<file path="config.mk">
export PLATFORM = ihp-sg13g2
export DESIGN_NAME = updown_pingpong_ctrl
export DESIGN_NICKNAME = d
export VERILOG_FILES = /design/src/rtl/updown_pkg.sv /design/src/rtl/sat_counter.sv /design/src/rtl/updown_pingpong_ctrl.sv
export SDC_FILE = /design/constraint.sdc
export NUM_CORES = 1
export LEC_CHECK = 0
export BUFFER_PORTS_ARGS = -buffer_cell sg13g2_buf_2
export CAP_MARGIN = 20
export CORE_UTILIZATION = 61
export DETAILED_ROUTE_END_ITERATION = 6
export PLACE_DENSITY = 0.95
export SLEW_MARGIN = 20
export SYNTH_ARGS = -nofsm -noshare
export SYNTH_HDL_FRONTEND = slang
export SYNTH_SLANG_ARGS = --single-unit
</file>
<file path="constraint.sdc">
create_clock -name clk -period 3.3 [get_ports clk]
set_input_delay 0.33 -clock clk [delete_from_list [all_inputs] [get_ports clk]]
set_output_delay 0.33 -clock clk [all_outputs]
set_load 0.02 [all_outputs]
</file>
<file path="src/rtl/updown_pkg.sv">
// Package for the ping-pong direction controller.
// Holds the FSM state encoding, the default widths and the limit values
// loaded at reset (full counter range: lo = 0, hi = all ones).
package updown_pkg;

  typedef enum logic [1:0] {
    IDLE  = 2'd0,
    SEEK  = 2'd1,
    RUN   = 2'd2,
    FAULT = 2'd3
  } state_t;

  localparam int unsigned DEF_W      = 4;
  localparam int unsigned DEF_TURN_W = 8;

  // Reset limits. They are wide, and callers slice them to the count width.
  localparam logic [31:0] RST_LO = 32'h0000_0000;
  localparam logic [31:0] RST_HI = 32'hFFFF_FFFF;

endpackage

</file>
<file path="src/rtl/sat_counter.sv">
// Saturating up-counter used for the turn tally.
// Ports:
//   clk    in  1      rising-edge clock
//   clr    in  1      synchronous clear. It has priority over inc.
//   inc    in  1      add one unless already at all-ones
//   value  out W      current tally
module sat_counter #(
  parameter int unsigned W = 8
) (
  input  logic         clk,
  input  logic         clr,
  input  logic         inc,
  output logic [W-1:0] value
);

  logic [W-1:0] value_q;
  logic [W-1:0] value_d;

  always_comb begin
    value_d = value_q;
    if (clr) begin
      value_d = '0;
    end else if (inc && (value_q != '1)) begin
      value_d = value_q + W'(1);
    end
  end

  always_ff @(posedge clk) begin
    value_q <= value_d;
  end

  assign value = value_q;

endmodule

</file>
<file path="src/rtl/updown_pingpong_ctrl.sv">
// Direction controller for an up/down counter in a feedback loop.
// The controller reads back the count and drives the counter's up_down input.
// The count then sweeps between the latched limits lo_q and hi_q. It does not
// overshoot and it does not wrap.
// Ports:
//   clk        in  1       rising-edge clock, shared with the counter
//   rst        in  1       synchronous, active-low reset
//   en         in  1       1 = run ping-pong, 0 = idle with the direction frozen
//   lo_lim     in  W       lower limit. It is latched on the edge that leaves IDLE.
//   hi_lim     in  W       upper limit. It is latched on the edge that leaves IDLE.
//   count_in   in  W       current counter value
//   up_down    out 1       registered direction: 1 = up, 0 = down
//   turn       out 1       one-cycle pulse on each reversal inside the window
//   turns      out TURN_W  saturating count of turn pulses since reset
//   fault      out 1       the latched limits are invalid (lo >= hi)
//   state_dbg  out 2       current FSM state, for observation
//
// Handshake: there is no valid/ready. The counter consumes up_down on every
// clock edge. The controller samples count_in on every edge.
module updown_pingpong_ctrl
  import updown_pkg::*;
#(
  parameter int unsigned W      = DEF_W,
  parameter int unsigned TURN_W = DEF_TURN_W
) (
  input  logic              clk,
  input  logic              rst,
  input  logic              en,
  input  logic [W-1:0]      lo_lim,
  input  logic [W-1:0]      hi_lim,
  input  logic [W-1:0]      count_in,
  output logic              up_down,
  output logic              turn,
  output logic [TURN_W-1:0] turns,
  output logic              fault,
  output state_t            state_dbg
);

  state_t       state_q, state_d;
  logic         up_q, up_d;
  logic         turn_q, turn_d;
  logic [W-1:0] lo_q, lo_d;
  logic [W-1:0] hi_q, hi_d;

  // The threshold compares use one extra bit. Outside FAULT we know lo_q < hi_q,
  // so hi_q-1 and lo_q+1 cannot wrap.
  logic [W:0] cnt_x;
  logic [W:0] hi_m1;
  logic [W:0] lo_p1;
  logic       in_win;
  logic       hit_top;
  logic       hit_bot;

  assign cnt_x   = {1'b0, count_in};
  assign hi_m1   = {1'b0, hi_q} - (W+1)'(1);
  assign lo_p1   = {1'b0, lo_q} + (W+1)'(1);
  assign in_win  = (count_in >= lo_q) && (count_in <= hi_q);

  // The new direction takes effect one edge after the counter has already
  // moved. Turning one count early therefore makes the counter peak at hi_q
  // and trough at lo_q.
  assign hit_top = up_q  && (cnt_x >= hi_m1);
  assign hit_bot = !up_q && (cnt_x <= lo_p1);

  always_comb begin
    state_d = state_q;
    up_d    = up_q;
    turn_d  = 1'b0;
    lo_d    = lo_q;
    hi_d    = hi_q;

    if (!en) begin
      state_d = IDLE;
    end else begin
      case (state_q)
        IDLE: begin
          lo_d = lo_lim;
          hi_d = hi_lim;
          if (lo_lim >= hi_lim) begin
            state_d = FAULT;
            up_d    = 1'b1;
          end else if ((count_in < lo_lim) || (count_in > hi_lim)) begin
            state_d = SEEK;
          end else begin
            state_d = RUN;
          end
        end

        SEEK: begin
          if (count_in < lo_q) begin
            up_d = 1'b1;
          end else if (count_in > hi_q) begin
            up_d = 1'b0;
          end else begin
            // The count can enter the window one step from a limit. This
            // happens every cycle when the window is two counts wide. Apply
            // the turn rule on the entry edge so the counter does not step past
            // the limit.
            state_d = RUN;
            if (hit_top) begin
              up_d   = 1'b0;
              turn_d = 1'b1;
            end else if (hit_bot) begin
              up_d   = 1'b1;
              turn_d = 1'b1;
            end
          end
        end

        RUN: begin
          if (!in_win) begin
            state_d = SEEK;
          end else if (hit_top) begin
            up_d   = 1'b0;
            turn_d = 1'b1;
          end else if (hit_bot) begin
            up_d   = 1'b1;
            turn_d = 1'b1;
          end
        end

        FAULT: begin
          up_d = 1'b1;
        end

        default: begin
          state_d = IDLE;
        end
      endcase
    end
  end

  always_ff @(posedge clk) begin
    if (!rst) begin
      state_q <= IDLE;
      up_q    <= 1'b1;
      turn_q  <= 1'b0;
      lo_q    <= RST_LO[W-1:0];
      hi_q    <= RST_HI[W-1:0];
    end else begin
      state_q <= state_d;
      up_q    <= up_d;
      turn_q  <= turn_d;
      lo_q    <= lo_d;
      hi_q    <= hi_d;
    end
  end

  // The tally advances on the same edge that raises turn. Reset clears it, and
  // the clear wins over a turn decided in the same cycle.
  sat_counter #(
    .W (TURN_W)
  ) u_turns (
    .clk   (clk),
    .clr   (~rst),
    .inc   (turn_d),
    .value (turns)
  );

  assign up_down   = up_q;
  assign turn      = turn_q;
  assign fault     = (state_q == FAULT);
  assign state_dbg = state_q;

endmodule

</file>
==> results of run 1 <==
## cell families after synthesis
kind of cell    Yosys count  synth area share
compound gates           36             0.159
xor+xnor                  4            0.0227
buf+inv                  13            0.0426
flops                    20             0.383
mux                       3            0.0213
other cells               1           0.00284
simple gates            103             0.369
## placed cells by master (no fill, tap or decap), types with 3 or more instances in the layout
cell,instances
a21o_1,5
nand3_1,9
tiehi,20
inv_1,9
buf_1,4
and3_1,3
nor2_1,8
nand2_1,24
and2_1,9
o21ai_1,8
mux2_1,3
dfrbpq_1,20
nand3b_1,5
buf_2,32
a221oi_1,11
nand2b_1,14
nor2b_1,15
nand4_1,5
a21oi_1,11
## state kept, by name (all words and copies together), names as in the netlist
name	cells
u_turns.value	8
hi_q	4
lo_q	4
state_dbg	2
turn	1
up_down	1
## worst max-delay path, cell delays in order, from the launching register on
cell and delay [ns]:
dfrbpq_1 0.25, nand2b_1 0.08, a221oi_1 0.18, o21ai_1 0.15
a221oi_1 0.28, and2_2 0.21, nand4_1 0.13, mux2_1 0.16
## report_power, final
part	internal, W	switching [W]
clock network	0.0000302	0.0000508
registers	0.000334	0.00000806
logic	0.0000368	0.0000510
total	0.000401	0.000110
## through the flow
| step | hold slack, ns | std cells | cell area, sq um | utilization | power [W] |
|---|---|---|---|---|---|
| 6_report | 0.310 | 231 | 2960 | 0.760 | 0.000511 |
| 5_1_grt | 0.306 | 231 | 2960 | 0.760 | 0.000532 |
| 4_1_cts | 0.311 | 231 | 2960 | 0.760 | 0.000511 |
| 3_5_place_dp | 0.296 | 226 | 2910 | 0.748 | 0.000433 |
| 3_3_place_gp | 0.291 | 226 | 2910 | 0.748 | 0.000429 |
| 2_1_floorplan | 0.276 | 199 | 2700 | - | 0.000407 |
## routing by layer
layer / wire length, um / track usage / share of wire
Metal5: 0 / 0 / 0
Metal4: 445 / 0.00451 / 0.086
Metal3: 2160 / 0.114 / 0.42
Metal2: 2550 / 0.206 / 0.49
## worst max-delay path by stage
stage                    startpoint                             to  slack (ns)  depth (start not counted)
6_report       hi_q[1]$_SDFFE_PN1P_  u_turns.value[4]$_SDFFE_PN0P_        1.73                          7
5_1_grt        hi_q[1]$_SDFFE_PN1P_  u_turns.value[4]$_SDFFE_PN0P_        1.55                          7
4_1_cts        hi_q[1]$_SDFFE_PN1P_  u_turns.value[4]$_SDFFE_PN0P_        1.74                          7
3_5_place_dp            count_in[0]  u_turns.value[4]$_SDFFE_PN0P_        1.56                          8
3_3_place_gp            count_in[0]  u_turns.value[4]$_SDFFE_PN0P_        1.59                          8
2_1_floorplan           count_in[1]  u_turns.value[4]$_SDFFE_PN0P_        1.72                          8
## layout make-up
type,count,area share
Clock buffer,5,0.0153
Multi-Input combinational cell,146,0.495
Sequential cell,20,0.331
Tie cell,20,0.0491
Timing Repair Buffer,31,0.0927
Inverter,9,0.0166
==> impl_metrics.yaml, run 1 <==
worst_hold_path:
  hold_end: "lo_q[0]$_SDFFE_PN0P_"
  min_path_type: "register to register"
  hold_start: "lo_q[0]$_SDFFE_PN0P_"
  hold_depth: 2
drt:
  drt_iter0_markers: 105
  drt-pass1-iter-count: 4
  wire_per_inst_um: 22.3
  vias: 1475
  drc_errors: 0
  drt-vias-per-instance: 6.39
  wl_um: 5150
  postRouteAntennaNets: 0
die:
  start_util: 0.658
  ios: 28
  die_area_sq_um: 9950
  taps: 0
  die-width_um: 99.8
  die_y_um: 99.8
  coreArea_sq_um: 3890
  row_count: 16
sta:
  setup_violations: 0
  fmax_mhz: 635
  slew_viol_final: 0
  drv_fanout: 0
  rsz0062_at_grt: "no"
  slew-limit-headroom: 0.890
  fin_setup_tns_ns: 0
  skew_ns: 0.0171
  finalHoldViolCount: 0
  finalWorstSetupSlack_ns: 1.73
  finalCritPeriodShare: 0.477
  worst_pin_slew_ns: 0.276
  min_period_ns: 1.57
placed_design:
  hpwl_um: 4170
  routabilityCongestion: 0.472
  pre_cts_slack_ns: 1.56
  port_buffers: 27
critical_path:
  cp-end-kind: "register"
  timing.rr.end: "u_turns.value[4]$_SDFFE_PN0P_"
  startpoint_type: "register"
  cp.required_ns: 3.37
  reg2reg_from: "hi_q[1]$_SDFFE_PN1P_"
  r2r_setup_slack_ns: 1.73
  critPathKind: "register to register"
  reg2regPathDepth: 7
  crit_arrival_ns: 1.65
  cp_max_fo: 6
layout:
  drive_gt1_frac: 0.152
  syn2layout_area_growth_pct: 15.5
  register_area_sq_um: 980
  nets: 248
  antenna_cells: 0
  fillCellCount: 166
  multi_input_area_sq_um: 1460
logic_synthesis:
  synth.avg_cell_area_sq_um: 14.2
  yosysMostFrequentCell: "nand2_1"
  synth_common_cells: "nand2_1, dfrbpq_1, nor2b_1, nand2b_1"
  synth_area_leaders: "dfrbpq_1, nand2_1, a221oi_1"
  syn_inst: 180
  synth-seq-area-share: 0.383
  synth_top_area_frac: 0.383
  yosys_warnings: 1
  syn_area_sq_um: 2560
  synth_ff_type: "dfrbpq_1"
  synth_top_cell_by_area: "dfrbpq_1"
  ys_seq_elements: 20
  synth.distinct_cells: 31
global_routing:
  track_usage: 0.0779
  grt_first_pass_wirelength_um: 8480
  grt_max_degree: 9
  grt_overflow_total: 0
  grt_pass1_vias: 1446
  antenna_found_initial: 0
clocking:
  cts_buffer_depth: 2
  cts_tree: "done"
  clk_pin_slew_ns: 0.07
  clockRootBuffer: "buf_2"
  htree_levels: 2
  cts_sinks: 20
  postCtsSetupBuffers: 0
  cts-buffers-inserted: 5
  cts_resized: 0
  cts_hold_buf: 0
  worstSkewPairLatency_ns: 0.20
run:
  max_cap_viol_count: 0
power_and_ir_drop:
  power.leakage_nw: 74.9
  ir_drop_mv: 1.36
  p_per_area_nw_per_um2: 173
status:
  status: "complete, no violations"
(Power assumes the default switching activity.)
==> run 2: changes to the inputs <==
CORE_UTILIZATION = 51   (was 61)
PLACE_DENSITY = 0.87   (was 0.95)
clock period = 1.42 ns   (was 3.3 ns; I/O delays follow)
==> run 2 against run 1 <==
Sequential power is 130% higher; worst setup slack worse by 1.7 ns; clock power grew to 3.1 times the previous value; total power is 150% higher; sequential share of layout area is 1.1 points lower; die area is 13% higher; global-route usage is 1.3 points lower; via count is 6.2% lower; utilization is 12 points lower; worst hold slack worse by 0.18 ns; combinational power is 150% higher; cell area is 3.9% higher; critical path type unchanged.
==> impl_metrics.yaml, run 2 (synthesized netlist as in run 1, its figures left out) <==
status:
  status: "complete, no violations"
critical_path:
  cp.required_ns: 1.50
  cp_max_fo: 6
  critPathKind: "register to register"
  crit_arrival_ns: 1.44
  cp-end-kind: "register"
  startpoint_type: "register"
die:
  taps: 0
  start_util: 0.533
  ios: 28
  die-width_um: 106
  die_area_sq_um: 11200
  row_count: 18
  coreArea_sq_um: 4800
  die_y_um: 106
drt:
  wl_um: 4910
  drt-vias-per-instance: 5.72
  drt-pass1-iter-count: 4
  drc_errors: 0
  vias: 1384
  wire_per_inst_um: 20.3
  drt_iter0_markers: 132
  postRouteAntennaNets: 0
power_and_ir_drop:
  p_per_area_nw_per_um2: 414
  pwr-share-seq: 0.629
  p_sw_frac: 0.208
  comb_power_share: 0.171
  power.leakage_nw: 120
  ir_drop_mv: 4.92
  intPower_w: 0.00101
  clkPwrFrac: 0.200
  switching_power_w: 0.000264
global_routing:
  grt_max_degree: 9
  grt_overflow_total: 0
  track_usage: 0.0650
  antenna_found_initial: 0
  grt_pass1_vias: 1356
  grt_first_pass_wirelength_um: 8060
layout:
  final_cell_mix: "buf_2, nand2_1, tiehi"
  largest_reg_flops: 8
  syn2layout_area_growth_pct: 20.1
  layout.cells.non_filler: 242
  antenna_cells: 0
  nets: 259
  layout_commonest_cell: "buf_2"
  drive_gt1_frac: 0.165
sta:
  worst_pin_slew_ns: 0.237
  rsz0062_at_grt: "yes"
  finalWorstSetupSlack_ns: 0.0541
  slew-limit-headroom: 0.905
  min_period_ns: 1.37
  setup_violations: 0
  fmax_mhz: 732
  finalHoldViolCount: 0
  drv_fanout: 0
  hold_slack_ns: 0.134
  skew_ns: 0.00598
  slew_viol_final: 0
  finalCritPeriodShare: 0.962
clocking:
  clockRootBuffer: "buf_4"
  cts_hold_buf: 0
  cts_buffer_depth: 2
  clk_pin_slew_ns: 0.04
  cts_sinks: 20
  cts_tree: "done"
  cts-buffers-inserted: 5
  worstSkewPairLatency_ns: 0.19
  htree_levels: 2
placed_design:
  port_buffers: 27
  routabilityCongestion: 0.452
  dp_cells: 232
  pre_cts_slack_ns: 0.0463
  hpwl_um: 3990
worst_hold_path:
  min_path_type: "input pin to register"
run:
  max_cap_viol_count: 0
==> run 2: cell types whose count changed in the layout (fill, tap and decap cells not counted) <==
cell / previous run / this run
dfrbpq_1: 20 / 17
buf_1: 4 / 13
buf_4: 0 / 5
buf_2: 32 / 29
dfrbpq_2: 0 / 3
==> run 2: final cells by class <==
type | instances | area (sq um)
flip-flops and latches | 20 | 985
clock buffers | 5 | 72.6
fillers | 268 | 1730
repair buffers | 42 | 357
inverters | 9 | 49.0
tie cells | 20 | 145
multi-input cells | 146 | 1460
==> run 2: worst paths after layout <==
path                         from                             to  slack, ns  depth (start not counted)
max          hi_q[1]$_SDFFE_PN1P_  u_turns.value[4]$_SDFFE_PN0P_       0.05                          7
min reg2reg  lo_q[0]$_SDFFE_PN0P_           lo_q[0]$_SDFFE_PN0P_       0.31                          2
min                     lo_lim[0]           lo_q[0]$_SDFFE_PN0P_       0.13                          3
max reg2reg  hi_q[1]$_SDFFE_PN1P_  u_turns.value[4]$_SDFFE_PN0P_       0.05                          7
==> run 2: power by group through the flow <==
stage / Combinational, W / Sequential [W] / Clock [W]
2_1_floorplan: 0.000141 / 0.000806 / 0
3_3_place_gp: 0.000202 / 0.000806 / 0
3_5_place_dp: 0.000205 / 0.000807 / 0
4_1_cts: 0.000206 / 0.000798 / 0.000266
5_1_grt: 0.000242 / 0.000802 / 0.000287
6_report: 0.000218 / 0.000800 / 0.000255
==> run 2: critical path: stages, from the launching register on <==
cell      delay [ns]
dfrbpq_2        0.20
nand2b_1        0.06
a221oi_1        0.22
o21ai_1         0.14
a221oi_1        0.19
and2_2          0.18
nand4_1         0.11
mux2_1          0.15
==> run 2: through the flow <==
stage | total power (W) | utilization | TNS [ns] | area (sq um)
after detailed placement | 0.00101 | 0.615 | 0 | 2950
final | 0.00127 | 0.640 | 0 | 3070
after global routing | 0.00133 | 0.640 | -0.0814 | 3070
after floorplan | 0.000947 | - | 0 | 2700
after global placement | 0.00101 | 0.615 | 0 | 2950
after CTS | 0.00127 | 0.630 | 0 | 3030
==> run 2: layer usage <==
layer   up-vias  wire (um)  track usage
Metal4        0        136            0
Metal1      754          -            -
Metal3       36       2040       0.0967
Metal5        -          0            0
Metal2      594       2730        0.173
==> run 2: what timing repair did <==
action | CTS | global route
setup endpoints to repair | 0 | 7
setup buffers | 0 | 5
resized for setup | 0 | 4
